<file path="src/rtl/mult_reservation_station_pkg.sv">
// Shared types and constants for the multiplier reservation station.
//
// Contents:
//   DATA_WIDTH   - operand width
//   TAG_WIDTH    - tag width
//   NULL_TAG     - tag value meaning "no operation"
//   rs_operand_t - one source operand: valid flag, producer tag, value
//   rs_entry_t   - one station entry: busy, destination tag, two operands
//   wake_operand - applies a CDB broadcast to a single operand
package mult_reservation_station_pkg;

    localparam int unsigned DATA_WIDTH = 32;
    localparam int unsigned TAG_WIDTH  = 6;

    localparam logic [TAG_WIDTH-1:0] NULL_TAG = '0;

    typedef struct packed {
        logic                  valid;
        logic [TAG_WIDTH-1:0]  tag;
        logic [DATA_WIDTH-1:0] data;
    } rs_operand_t;

    typedef struct packed {
        logic                 busy;
        logic [TAG_WIDTH-1:0] dest_tag;
        rs_operand_t          op1;
        rs_operand_t          op2;
    } rs_entry_t;

    // A waiting operand picks up the broadcast value when the producer tag matches.
    // NULL_TAG on the bus never wakes anything.
    function automatic rs_operand_t wake_operand(
        input rs_operand_t           op,
        input logic                  cdb_valid,
        input logic [TAG_WIDTH-1:0]  cdb_tag,
        input logic [DATA_WIDTH-1:0] cdb_data
    );
        rs_operand_t res;
        res = op;
        if (!op.valid && cdb_valid && (cdb_tag != NULL_TAG) && (cdb_tag == op.tag)) begin
            res.valid = 1'b1;
            res.data  = cdb_data;
        end
        return res;
    endfunction

endpackage

</file>
<file path="src/rtl/mult_reservation_station_if.sv">
// Bus bundle between the reservation station and its environment.
//
// Signals:
//   flush                                  - discard held entries and pending issue
//   dispatch_valid / dispatch_ready        - dispatch handshake
//   dispatch_tag                           - destination tag (never NULL_TAG)
//   dispatch_op{1,2}_valid/_data/_tag      - operand value or producer tag to wait on
//   cdb_valid / cdb_tag / cdb_data         - common data bus broadcast
//   issue_op1 / issue_op2 / issue_tag      - registered feed to the pipelined multiplier
//   issue_valid                            - registered, high when issue_tag is non-zero
//
// Modports: master drives dispatch/CDB/flush, slave is the reservation station.
interface mult_reservation_station_if #(
    parameter int unsigned DATA_WIDTH = mult_reservation_station_pkg::DATA_WIDTH,
    parameter int unsigned TAG_WIDTH  = mult_reservation_station_pkg::TAG_WIDTH
);

    logic                  flush;

    logic                  dispatch_valid;
    logic                  dispatch_ready;
    logic [TAG_WIDTH-1:0]  dispatch_tag;
    logic                  dispatch_op1_valid;
    logic [DATA_WIDTH-1:0] dispatch_op1_data;
    logic [TAG_WIDTH-1:0]  dispatch_op1_tag;
    logic                  dispatch_op2_valid;
    logic [DATA_WIDTH-1:0] dispatch_op2_data;
    logic [TAG_WIDTH-1:0]  dispatch_op2_tag;

    logic                  cdb_valid;
    logic [TAG_WIDTH-1:0]  cdb_tag;
    logic [DATA_WIDTH-1:0] cdb_data;

    logic [DATA_WIDTH-1:0] issue_op1;
    logic [DATA_WIDTH-1:0] issue_op2;
    logic [TAG_WIDTH-1:0]  issue_tag;
    logic                  issue_valid;

    modport master (
        output flush,
        output dispatch_valid, dispatch_tag,
        output dispatch_op1_valid, dispatch_op1_data, dispatch_op1_tag,
        output dispatch_op2_valid, dispatch_op2_data, dispatch_op2_tag,
        output cdb_valid, cdb_tag, cdb_data,
        input  dispatch_ready,
        input  issue_op1, issue_op2, issue_tag, issue_valid
    );

    modport slave (
        input  flush,
        input  dispatch_valid, dispatch_tag,
        input  dispatch_op1_valid, dispatch_op1_data, dispatch_op1_tag,
        input  dispatch_op2_valid, dispatch_op2_data, dispatch_op2_tag,
        input  cdb_valid, cdb_tag, cdb_data,
        output dispatch_ready,
        output issue_op1, issue_op2, issue_tag, issue_valid
    );

endinterface

</file>
<file path="src/rtl/Register.sv">
// Plain D register with synchronous active-low reset to zero.
//
// Ports:
//   clk   - clock
//   reset - synchronous active-low reset
//   d     - next value
//   q     - registered value
module Register #(
    parameter int unsigned WIDTH = 1
) (
    input  logic             clk,
    input  logic             reset,
    input  logic [WIDTH-1:0] d,
    output logic [WIDTH-1:0] q
);

    always_ff @(posedge clk) begin
        if (!reset) begin
            q <= '0;
        end else begin
            q <= d;
        end
    end

endmodule

</file>
<file path="src/rtl/mult_rs_entry.sv">
// One reservation-station slot with its CDB wake-up compare.
//
// Ports:
//   clk, reset        - clock, synchronous active-low reset
//   clear             - flush: empty the slot at the next edge
//   write             - load write_entry instead of holding the current contents
//   write_entry       - entry shifted in from the next slot, a new dispatch, or empty
//   cdb_valid/tag/data - broadcast applied to whatever the slot holds next
//   entry             - stored contents
//   ready             - stored entry is busy with both operands valid
module mult_rs_entry
    import mult_reservation_station_pkg::*;
(
    input  logic                  clk,
    input  logic                  reset,
    input  logic                  clear,
    input  logic                  write,
    input  rs_entry_t             write_entry,
    input  logic                  cdb_valid,
    input  logic [TAG_WIDTH-1:0]  cdb_tag,
    input  logic [DATA_WIDTH-1:0] cdb_data,
    output rs_entry_t             entry,
    output logic                  ready
);

    rs_entry_t entry_q;
    rs_entry_t entry_d;
    rs_entry_t base;

    // Wake-up is applied after selecting the source, so an entry that moves down the
    // queue, or arrives by dispatch, still catches a same-edge broadcast.
    always_comb begin
        base    = write ? write_entry : entry_q;
        entry_d = base;
        if (base.busy) begin
            entry_d.op1 = wake_operand(base.op1, cdb_valid, cdb_tag, cdb_data);
            entry_d.op2 = wake_operand(base.op2, cdb_valid, cdb_tag, cdb_data);
        end
    end

    always_ff @(posedge clk) begin
        if (!reset || clear) begin
            entry_q <= '0;
        end else begin
            entry_q <= entry_d;
        end
    end

    assign entry = entry_q;
    assign ready = entry_q.busy && entry_q.op1.valid && entry_q.op2.valid;

endmodule

</file>
<file path="src/rtl/mult_reservation_station.sv">
// Reservation station feeding a pipelined multiplier.
//
// A collapsing queue of DEPTH entries (slot 0 oldest). Each edge the oldest entry
// whose stored operands are both valid is removed and registered onto the issue
// outputs; a new dispatch appends behind all surviving entries. Tag 0 on the issue
// outputs means an idle cycle.
//
// Ports:
//   clk         - clock, all state on the rising edge
//   reset       - synchronous active-low reset, overrides everything
//   stall_count - (only with MULT_RS_STATS_EN) saturating count of edges with
//                 dispatch_valid && !dispatch_ready, cleared by reset only
//   rs          - slave side of mult_reservation_station_if
//
// Build option: define MULT_RS_STATS_EN to add the stall_count port and counter.
module mult_reservation_station #(
    parameter int unsigned DEPTH      = 4,
    parameter int unsigned DATA_WIDTH = mult_reservation_station_pkg::DATA_WIDTH,
    parameter int unsigned TAG_WIDTH  = mult_reservation_station_pkg::TAG_WIDTH
) (
    input  logic        clk,
    input  logic        reset,
`ifdef MULT_RS_STATS_EN
    output logic [15:0] stall_count,
`endif
    mult_reservation_station_if.slave rs
);

    import mult_reservation_station_pkg::*;

    localparam int unsigned IDX_W   = $clog2(DEPTH);
    localparam int unsigned CNT_W   = $clog2(DEPTH + 1);
    localparam int unsigned ISSUE_W = 1 + TAG_WIDTH + 2 * DATA_WIDTH;

    rs_entry_t          slot [DEPTH];
    logic [DEPTH-1:0]   busy;
    logic [DEPTH-1:0]   ready;
    logic [CNT_W-1:0]   count;
    logic [CNT_W-1:0]   keep;
    logic [IDX_W-1:0]   issue_idx;
    logic               issue_found;
    logic               dispatch_ready;
    logic               dispatch_fire;
    rs_entry_t          dispatch_entry;
    logic [ISSUE_W-1:0] issue_d;
    logic [ISSUE_W-1:0] issue_q;

    // Busy slots are always contiguous from slot 0, so the population count is the
    // queue length.
    assign count          = CNT_W'($countones(busy));
    assign dispatch_ready = (count < CNT_W'(DEPTH));
    assign dispatch_fire  = rs.dispatch_valid && dispatch_ready && !rs.flush;

    // Lowest ready slot wins; scanning downwards leaves the lowest index last.
    always_comb begin
        issue_found = 1'b0;
        issue_idx   = '0;
        for (int i = DEPTH - 1; i >= 0; i--) begin
            if (ready[i]) begin
                issue_found = 1'b1;
                issue_idx   = IDX_W'(i);
            end
        end
    end

    // Slot index the new dispatch lands in once the issued entry has been removed.
    assign keep = count - CNT_W'(issue_found);

    always_comb begin
        dispatch_entry          = '0;
        dispatch_entry.busy     = 1'b1;
        dispatch_entry.dest_tag = rs.dispatch_tag;
        dispatch_entry.op1      = '{valid: rs.dispatch_op1_valid,
                                    tag:   rs.dispatch_op1_tag,
                                    data:  rs.dispatch_op1_data};
        dispatch_entry.op2      = '{valid: rs.dispatch_op2_valid,
                                    tag:   rs.dispatch_op2_tag,
                                    data:  rs.dispatch_op2_data};
    end

    for (genvar g = 0; g < DEPTH; g++) begin : g_slot
        logic      write;
        rs_entry_t write_entry;
        rs_entry_t shifted;

        if (g == DEPTH - 1) begin : g_last
            assign shifted = '0;
        end else begin : g_inner
            assign shifted = slot[g + 1];
        end

        // Slots at or above the issued one collapse down by one; the dispatch
        // target overrides whatever would have shifted in.
        always_comb begin
            write       = 1'b0;
            write_entry = '0;
            if (issue_found && (issue_idx <= IDX_W'(g))) begin
                write       = 1'b1;
                write_entry = shifted;
            end
            if (dispatch_fire && (keep == CNT_W'(g))) begin
                write       = 1'b1;
                write_entry = dispatch_entry;
            end
        end

        mult_rs_entry u_entry (
            .clk         (clk),
            .reset       (reset),
            .clear       (rs.flush),
            .write       (write),
            .write_entry (write_entry),
            .cdb_valid   (rs.cdb_valid),
            .cdb_tag     (rs.cdb_tag),
            .cdb_data    (rs.cdb_data),
            .entry       (slot[g]),
            .ready       (ready[g])
        );

        assign busy[g] = slot[g].busy;
    end

    always_comb begin
        issue_d = '0;
        if (issue_found && !rs.flush) begin
            issue_d = {slot[issue_idx].dest_tag != NULL_TAG,
                       slot[issue_idx].dest_tag,
                       slot[issue_idx].op1.data,
                       slot[issue_idx].op2.data};
        end
    end

    Register #(
        .WIDTH (ISSUE_W)
    ) u_issue_reg (
        .clk   (clk),
        .reset (reset),
        .d     (issue_d),
        .q     (issue_q)
    );

    assign {rs.issue_valid, rs.issue_tag, rs.issue_op1, rs.issue_op2} = issue_q;
    assign rs.dispatch_ready = dispatch_ready;

`ifdef MULT_RS_STATS_EN
    logic [15:0] stall_count_q;

    always_ff @(posedge clk) begin
        if (!reset) begin
            stall_count_q <= '0;
        end else if (rs.dispatch_valid && !dispatch_ready && (stall_count_q != 16'hFFFF)) begin
            stall_count_q <= stall_count_q + 16'd1;
        end
    end

    assign stall_count = stall_count_q;
`endif

endmodule

</file>
<file path="src/flat_wrapper.sv">
// flat-port wrapper written by rule: the top's interface ports become plain ports
module mult_reservation_station_flat import mult_reservation_station_pkg::*;
#(
    parameter int unsigned DEPTH      = 4,
    parameter int unsigned DATA_WIDTH = mult_reservation_station_pkg::DATA_WIDTH,
    parameter int unsigned TAG_WIDTH  = mult_reservation_station_pkg::TAG_WIDTH
)
  (clk, reset, rs_flush, rs_dispatch_valid, rs_dispatch_tag, rs_dispatch_op1_valid, rs_dispatch_op1_data, rs_dispatch_op1_tag, rs_dispatch_op2_valid, rs_dispatch_op2_data, rs_dispatch_op2_tag, rs_cdb_valid, rs_cdb_tag, rs_cdb_data, rs_dispatch_ready, rs_issue_op1, rs_issue_op2, rs_issue_tag, rs_issue_valid);
  mult_reservation_station_if #(.DATA_WIDTH(DATA_WIDTH), .TAG_WIDTH(TAG_WIDTH)) rs_i ();
  input  logic clk;
  input  logic reset;
  input wire logic [$bits(rs_i.flush)-1:0] rs_flush;
  input wire logic [$bits(rs_i.dispatch_valid)-1:0] rs_dispatch_valid;
  input wire logic [$bits(rs_i.dispatch_tag)-1:0] rs_dispatch_tag;
  input wire logic [$bits(rs_i.dispatch_op1_valid)-1:0] rs_dispatch_op1_valid;
  input wire logic [$bits(rs_i.dispatch_op1_data)-1:0] rs_dispatch_op1_data;
  input wire logic [$bits(rs_i.dispatch_op1_tag)-1:0] rs_dispatch_op1_tag;
  input wire logic [$bits(rs_i.dispatch_op2_valid)-1:0] rs_dispatch_op2_valid;
  input wire logic [$bits(rs_i.dispatch_op2_data)-1:0] rs_dispatch_op2_data;
  input wire logic [$bits(rs_i.dispatch_op2_tag)-1:0] rs_dispatch_op2_tag;
  input wire logic [$bits(rs_i.cdb_valid)-1:0] rs_cdb_valid;
  input wire logic [$bits(rs_i.cdb_tag)-1:0] rs_cdb_tag;
  input wire logic [$bits(rs_i.cdb_data)-1:0] rs_cdb_data;
  output wire logic [$bits(rs_i.dispatch_ready)-1:0] rs_dispatch_ready;
  output wire logic [$bits(rs_i.issue_op1)-1:0] rs_issue_op1;
  output wire logic [$bits(rs_i.issue_op2)-1:0] rs_issue_op2;
  output wire logic [$bits(rs_i.issue_tag)-1:0] rs_issue_tag;
  output wire logic [$bits(rs_i.issue_valid)-1:0] rs_issue_valid;
  assign rs_i.flush = rs_flush;
  assign rs_i.dispatch_valid = rs_dispatch_valid;
  assign rs_i.dispatch_tag = rs_dispatch_tag;
  assign rs_i.dispatch_op1_valid = rs_dispatch_op1_valid;
  assign rs_i.dispatch_op1_data = rs_dispatch_op1_data;
  assign rs_i.dispatch_op1_tag = rs_dispatch_op1_tag;
  assign rs_i.dispatch_op2_valid = rs_dispatch_op2_valid;
  assign rs_i.dispatch_op2_data = rs_dispatch_op2_data;
  assign rs_i.dispatch_op2_tag = rs_dispatch_op2_tag;
  assign rs_i.cdb_valid = rs_cdb_valid;
  assign rs_i.cdb_tag = rs_cdb_tag;
  assign rs_i.cdb_data = rs_cdb_data;
  assign rs_dispatch_ready = rs_i.dispatch_ready;
  assign rs_issue_op1 = rs_i.issue_op1;
  assign rs_issue_op2 = rs_i.issue_op2;
  assign rs_issue_tag = rs_i.issue_tag;
  assign rs_issue_valid = rs_i.issue_valid;
  mult_reservation_station #(.DEPTH(DEPTH), .DATA_WIDTH(DATA_WIDTH), .TAG_WIDTH(TAG_WIDTH)) u_core (.clk(clk), .reset(reset), .rs(rs_i));
endmodule
</file>
<file path="config.mk">
export PLATFORM = ihp-sg13g2
export DESIGN_NAME = mult_reservation_station_flat
export DESIGN_NICKNAME = d
export VERILOG_FILES = /design/src/rtl/mult_reservation_station_pkg.sv /design/src/rtl/mult_reservation_station_if.sv /design/src/rtl/Register.sv /design/src/rtl/mult_rs_entry.sv /design/src/rtl/mult_reservation_station.sv /design/src/flat_wrapper.sv
export SDC_FILE = /design/constraint.sdc
export NUM_CORES = 1
export LEC_CHECK = 0
export BUFFER_PORTS_ARGS = -buffer_cell sg13g2_buf_1
export CAP_MARGIN = 25
export CORE_MARGIN = 22
export CORE_UTILIZATION = 35
export CTS_BUF_LIST = sg13g2_buf_4 sg13g2_buf_8
export DETAILED_ROUTE_END_ITERATION = 6
export HOLD_SLACK_MARGIN = 0.03
export PLACE_DENSITY = 0.54
export SETUP_SLACK_MARGIN = 0.5
export SYNTH_ARGS = -nofsm -noshare
export SYNTH_HDL_FRONTEND = slang
export SYNTH_SLANG_ARGS = --single-unit
</file>
<file path="constraint.sdc">
create_clock -name clk -period 2 [get_ports clk]
set_input_delay 0.1 -clock clk [delete_from_list [all_inputs] [get_ports clk]]
set_output_delay 0.1 -clock clk [all_outputs]
set_load 0.005 [all_outputs]
</file>
==> results.txt, run 1 <==
Status - finished, violations left
Failing checks - negative setup slack
End of the worst register-to-register path - u_core.g_slot[0].u_entry.entry[3]
R2R cell count - 13
Drt first pass iters - 5
Seq/Total Area, Yosys - 43.3%
Stages on worst setup path - 13
Most used cell, CP - buf_8
Fin cells - 3732
CTS clk-pin slew, worst paths - 0.04 ns
GPL Wtd Cong - 0.522
Crit. Startpoint - u_core.g_slot[3].u_entry.entry[84]
Slowest cell delay on critical path - 0.26 ns
Avg Vias per Cell - 6.34
Leading area contributor after synthesis - dfrbpq_1
Crit path time final - 2.29 ns
CTS tree - done
Initial antenna violation count - 5
Crit Reg-Reg Startpoint - u_core.g_slot[3].u_entry.entry[84]
Leak - 4940 nW
Pwr dens - 292 nW/um^2
Post-synthesis to final-layout area growth - 24.4%
Cells after DPL - 3546
#FFs+latches synth - 411
Max Cap Viol - 0
Final number of setup-violating endpoints - 264
Cells after synthesis - 2720
Hold WC Path Type - in -> reg
FMAX - 0.437 GHz
Clock Latency Late Sink - 0.36 ns
Final wirelength - 135000 microns
FF-to-FF setup slack - -0.29 ns
Ports - 199
Core ar. - 132000 sq um
Final hold vios - 0
Arrival time at the worst endpoint - 2.51 ns
Crit path cell chain - xor2_1 > xnor2_1 > buf_1 > xnor2_1 > buf_8 > buf_8 > nand3_1 > nand4_1 > nor4_2 > nand4_1 > buf_8 > buf_4 > mux2_1
Post-layout nets - 3854
Top Family by Delay on Critical Path - simple AND/OR/NAND/NOR gates
Max-fanout violation count - 0
Antenna-violating nets left - 0
Global route total overflow - 0
FP Rows - 96
Tap cells - 0
Via count - 23661
DRC - 0
PortBufs - 198
Initial Utilization - 35.2%
Diode count - 0
Element type at the critical path end - flip-flop
Most common cell after layout, fill and taps aside - buf_1
Synth top area cells - dfrbpq_1, mux2_1, mux4_1, nor2_1, nor3_1
Synth top area share - 43.3%
GRT Resource Usage Total - 10.3%
Max clock buf depth - 3
Slowest CP cell - nand4_1
CP endpoint - u_core.g_slot[0].u_entry.entry[3]
DP HPWL - 104000 microns
Dpl cell area - 53300 sq um
Final Max Slew Viols - 0
Crit path kind - reg -> reg
Final Cycle Share - 114%
VDD IR max - 0.00870 V
Total power - 16.9 mW
H-Tree Level Count - 3
Fraction of layout cells with a size suffix above 1 - 9.73%
Worst slew pin tran - 0.778 ns
Worst path required time - 2.22 ns
YS warnings - 1
Most frequent cells in the layout - buf_1, tiehi, dfrbpq_1
CTS Root Cell - buf_8
Avg Synthesized Cell Area - 17.1 sq um
Routed WL per cell - 36.2 microns
Cts bufs inserted - 61
Distinct cells, synth - 34
Die area - 167000 sq um
Max-slew headroom - 69.0%
Cell Area, Synth - 46600 sq um
Die Wd - 409 microns
Skew final - 0.0270 ns
Fin area - 57900 sq um
RSZ-0062 raised after global routing - true
Die H - 409 microns
Bufs and invs on worst path - 5
First-pass GRT wire length - 195000 microns
Most used DFF post-synth - dfrbpq_1
Vias in the first global route - 23792
Clock sinks - 411
Final WS setup - -0.289 ns
Startpoint Class - flip-flop
CP Max Fanout - 7
Pin count of the biggest net entering global routing - 9
Initial DRC count - 1497
synthesized netlist by cell type, types with 13 or more instances:
cell type  instances
a21oi_1          104
a221oi_1         156
a22oi_1           23
and2_1           200
buf_1            221
buf_2             60
buf_4             34
dfrbpq_1         411
inv_1             21
mux2_1           367
mux4_1            70
nand2_1          190
nand3_1           16
nand4_1           14
nor2_1           354
nor2b_1           80
nor3_1           258
nor4_1            13
o21ai_1           41
xnor2_1           20
kinds of logic after synthesis:
logic type                after synthesis  share of synthesized area (%)
and+or+nand+nor                      1165                           21.0
muxes                                 437                           20.0
DFF                                   411                           43.3
buffers and inverters                 346                           6.43
AOI/OAI and AO/OA                     334                           8.50
xor gates and xnor gates               26                          0.811
other                                   1                         0.0156
sequential cells by signal, indices dropped and copies added (netlist names):
| name | flops |
|---|---|
| u_core.g_slot.u_entry.entry | 340 |
| u_core.u_issue_reg.q | 71 |
metal layers:
layer   global-route usage (%)  routed length, microns  vias to the layer above
Metal1                       -                       -                    11614
Metal2                    24.0                   65700                    11125
Metal3                    17.1                   62300                      894
Metal4                   0.492                    6610                       28
Metal5                  0.0489                     359                        -
layout make-up:
cell class              instances  area [sq um]
clock buffers                  65          1530
tie cells                     411          2980
flip-flops and latches        411         20200
inverters                      21           114
repair buffers                859          9370
fillers                      8030         74300
multi-input cells            1962         23700
clock inverters                 3          20.0
worst min-delay path by stage:
| stage | from | to | slack (ns) | depth (start not counted) |
|---|---|---|---|---|
| finish | rs_dispatch_op1_data[30] | u_core.g_slot[3].u_entry.entry[69] | 0.07 | 4 |
| global route | rs_dispatch_op1_tag[1] | u_core.g_slot[1].u_entry.entry[72] | 0.03 | 3 |
| CTS | rs_dispatch_op1_tag[3] | u_core.g_slot[1].u_entry.entry[74] | 0.03 | 3 |
| detailed placement | u_core.g_slot[3].u_entry.entry[75] | u_core.g_slot[3].u_entry.entry[75] | 0.29 | 2 |
| global placement | u_core.g_slot[3].u_entry.entry[75] | u_core.g_slot[3].u_entry.entry[75] | 0.29 | 2 |
| floorplan | rs_dispatch_tag[0] | u_core.g_slot[3].u_entry.entry[78] | 0.20 | 2 |
where the power goes:
group | internal (mW) | switching (mW)
registers | 11.2 | 0.0231
logic | 0.367 | 0.636
clock network | 2.40 | 2.27
timing repair:
item / CTS / global route
gates cloned: 0 / 0
setup buffers: 28 / 77
gates resized for setup: 99 / 160
endpoints found under the hold margin: 34 / 1
endpoints found under the setup margin: 410 / 407
hold buffers: 12 / 1
pin swaps: 27 / 46
worst min-delay path: stages:
cell	delay, ns
buf_1	0.09
nand2_1	0.04
a21oi_1	0.06
mux2_1	0.10
through the flow:
step / utilization, % / setup WS (ns) / setup TNS [ns] / hold WS [ns]
2_1_floorplan: - / 0.103 / 0 / 0.204
3_3_place_gp: 40.3 / -0.281 / -49.20 / 0.291
3_5_place_dp: 40.3 / -0.337 / -53.04 / 0.294
4_1_cts: 42.4 / -0.207 / -29.02 / 0.0303
5_1_grt: 43.8 / -0.377 / -67.20 / 0.0325
6_report: 43.8 / -0.289 / -40.69 / 0.0725
No activity file was read; power rests on OpenSTA's default activity.
==> run 2: changes to the inputs <==
Settings changed: BUFFER_PORTS_ARGS -buffer_cell sg13g2_buf_1 to -buffer_cell sg13g2_buf_2, SETUP_SLACK_MARGIN 0.5 to 0.3.
==> results.txt, run 2 (same netlist as run 1, synthesis figures left out) <==
Initial DRC count - 1470
Antenna-violating nets left - 0
Final wirelength - 134000 microns
Crit path cell chain - nand3_1 > buf_2 > nand4_1 > xnor2_1 > buf_2 > o21ai_1 > buf_1 > buf_1 > buf_1 > buf_1 > buf_1 > buf_1 > buf_1 > buf_1 > buf_1 > buf_1 > buf_1 > buf_2 > buf_2 > buf_2 > buf_1 > buf_1 > and2_2 > a21oi_2
Max-slew headroom - 85.5%
Worst path required time - 2.22 ns
Metal3 routed WL - 60800 microns
Pwr dens - 291 nW/um^2
First-pass GRT wire length - 193000 microns
CTS Root Cell - buf_8
Max-fanout violation count - 0
Failing checks - negative setup slack
Startpoint Class - flip-flop
DP HPWL - 104000 microns
Die area - 167000 sq um
Core ar. - 132000 sq um
Vias in the first global route - 23773
Initial Utilization - 35.2%
Routed WL per cell - 35.9 microns
Max Cap Viol - 0
VDD IR max - 0.00433 V
Slowest CP cell - dfrbpq_2
Most frequent cells in the layout - tiehi, dfrbpq_1, buf_1
Slowest cell delay on critical path - 0.20 ns
Die H - 409 microns
GPL Wtd Cong - 0.522
Ports - 199
Final WS setup - -0.375 ns
Die Wd - 409 microns
Post-place setup slack - -0.283 ns
Metal4 WL - 7010 microns
Cells after DPL - 3550
FP Rows - 96
Clock sinks - 411
Avg Vias per Cell - 6.32
Post-synthesis to final-layout area growth - 25.4%
Status - finished, violations left
Element type at the critical path end - flip-flop
Tap cells - 0
Final number of setup-violating endpoints - 254
Pin count of the biggest net entering global routing - 9
R2R cell count - 24
Drt first pass iters - 5
Final Cycle Share - 119%
Clock Latency Late Sink - 0.35 ns
Arrival time at the worst endpoint - 2.59 ns
Most common cell after layout, fill and taps aside - tiehi
DRC - 0
Diode count - 0
GRT Resource Usage Total - 10.2%
Max reg flops - 340
Leak - 4940 nW
H-Tree Level Count - 3
Final hold vios - 0
Fraction of layout cells with a size suffix above 1 - 15.4%
CTS clk-pin slew, worst paths - 0.04 ns
CP Max Fanout - 4
Via count - 23598
Initial antenna violation count - 0
Post-layout nets - 3852
Worst slew pin tran - 0.364 ns
Hold WC Path Type - in -> reg
PortBufs - 198
Final Max Slew Viols - 0
Fin cells - 3733
Cts bufs inserted - 62
Crit path time final - 2.37 ns
Crit path kind - reg -> reg
FMAX - 0.421 GHz
Hold Crit Depth - 4
Metal2 wire length - 65900 microns
Worst hold slack - 0.0780 ns
Most used cell, CP - buf_1
Post-layout util - 44.2%
CTS tree - done
Skew final - 0.0211 ns
Max clock buf depth - 3
RSZ-0062 raised after global routing - true
Global route total overflow - 0
run 2: timing repair:
item	4_1_cts	5_1_grt
pin swaps	20	37
resized for setup	46	233
endpoints found under the setup margin	376	381
hold endpoints to repair	66	0
setup buffers	30	48
hold buffers	33	0
run 2: worst paths after layout:
kind,startpoint,endpoint,slack (ns)
worst max-delay path,u_core.g_slot[0].u_entry.entry[84],u_core.g_slot[0].u_entry.entry[38],-0.37
worst max register to register,u_core.g_slot[0].u_entry.entry[84],u_core.g_slot[0].u_entry.entry[38],-0.37
worst min-delay path,rs_dispatch_op1_data[10],u_core.g_slot[3].u_entry.entry[49],0.08
worst min register to register,u_core.g_slot[3].u_entry.entry[75],u_core.g_slot[3].u_entry.entry[75],0.30
run 2: area by class of cell:
cell class | instances | area [sq um]
Multi-Input combinational cell | 1962 | 23700
Timing Repair Buffer | 856 | 9870
Clock inverter | 5 | 30.8
Sequential cell | 411 | 20100
Clock buffer | 67 | 1580
Tie cell | 411 | 2980
Inverter | 21 | 114
Fill cell | 7941 | 73800
run 2: metrics by stage:
stage	total power, mW	setup TNS, ns	cell area [sq um]
detailed placement	12.3	-45.15	53800
finish	17.0	-31.93	58400
global placement	12.3	-37.31	53800
global route	17.5	-67.91	58400
CTS	17.0	-22.46	56300
floorplan	11.9	0	50100
run 2: critical path: cells and delay by family (launching register included):
kind | cells | cell delay (ns)
AND/OR/NAND/NOR | 3 | 0.34
flip-flops | 1 | 0.20
XOR/XNOR | 1 | 0.15
buffers and inverters | 18 | 1.35
AO/OA/AOI/OAI | 2 | 0.20
run 2: report_power, final:
group / total, mW / internal, mW / switching, mW
Combinational: 1.08 / 0.435 / 0.644
Clock: 4.72 / 2.47 / 2.24
Sequential: 11.2 / 11.2 / 0.0236
Total: 17.0 / 14.1 / 2.91
run 2: routing by layer:
layer	vias up	track usage (%)	share of wire, %
Metal2	11018	24.0	49
Metal1	11623	-	-
Metal5	-	0.0428	0.17
Metal4	16	0.487	5.2
Metal3	941	16.8	45
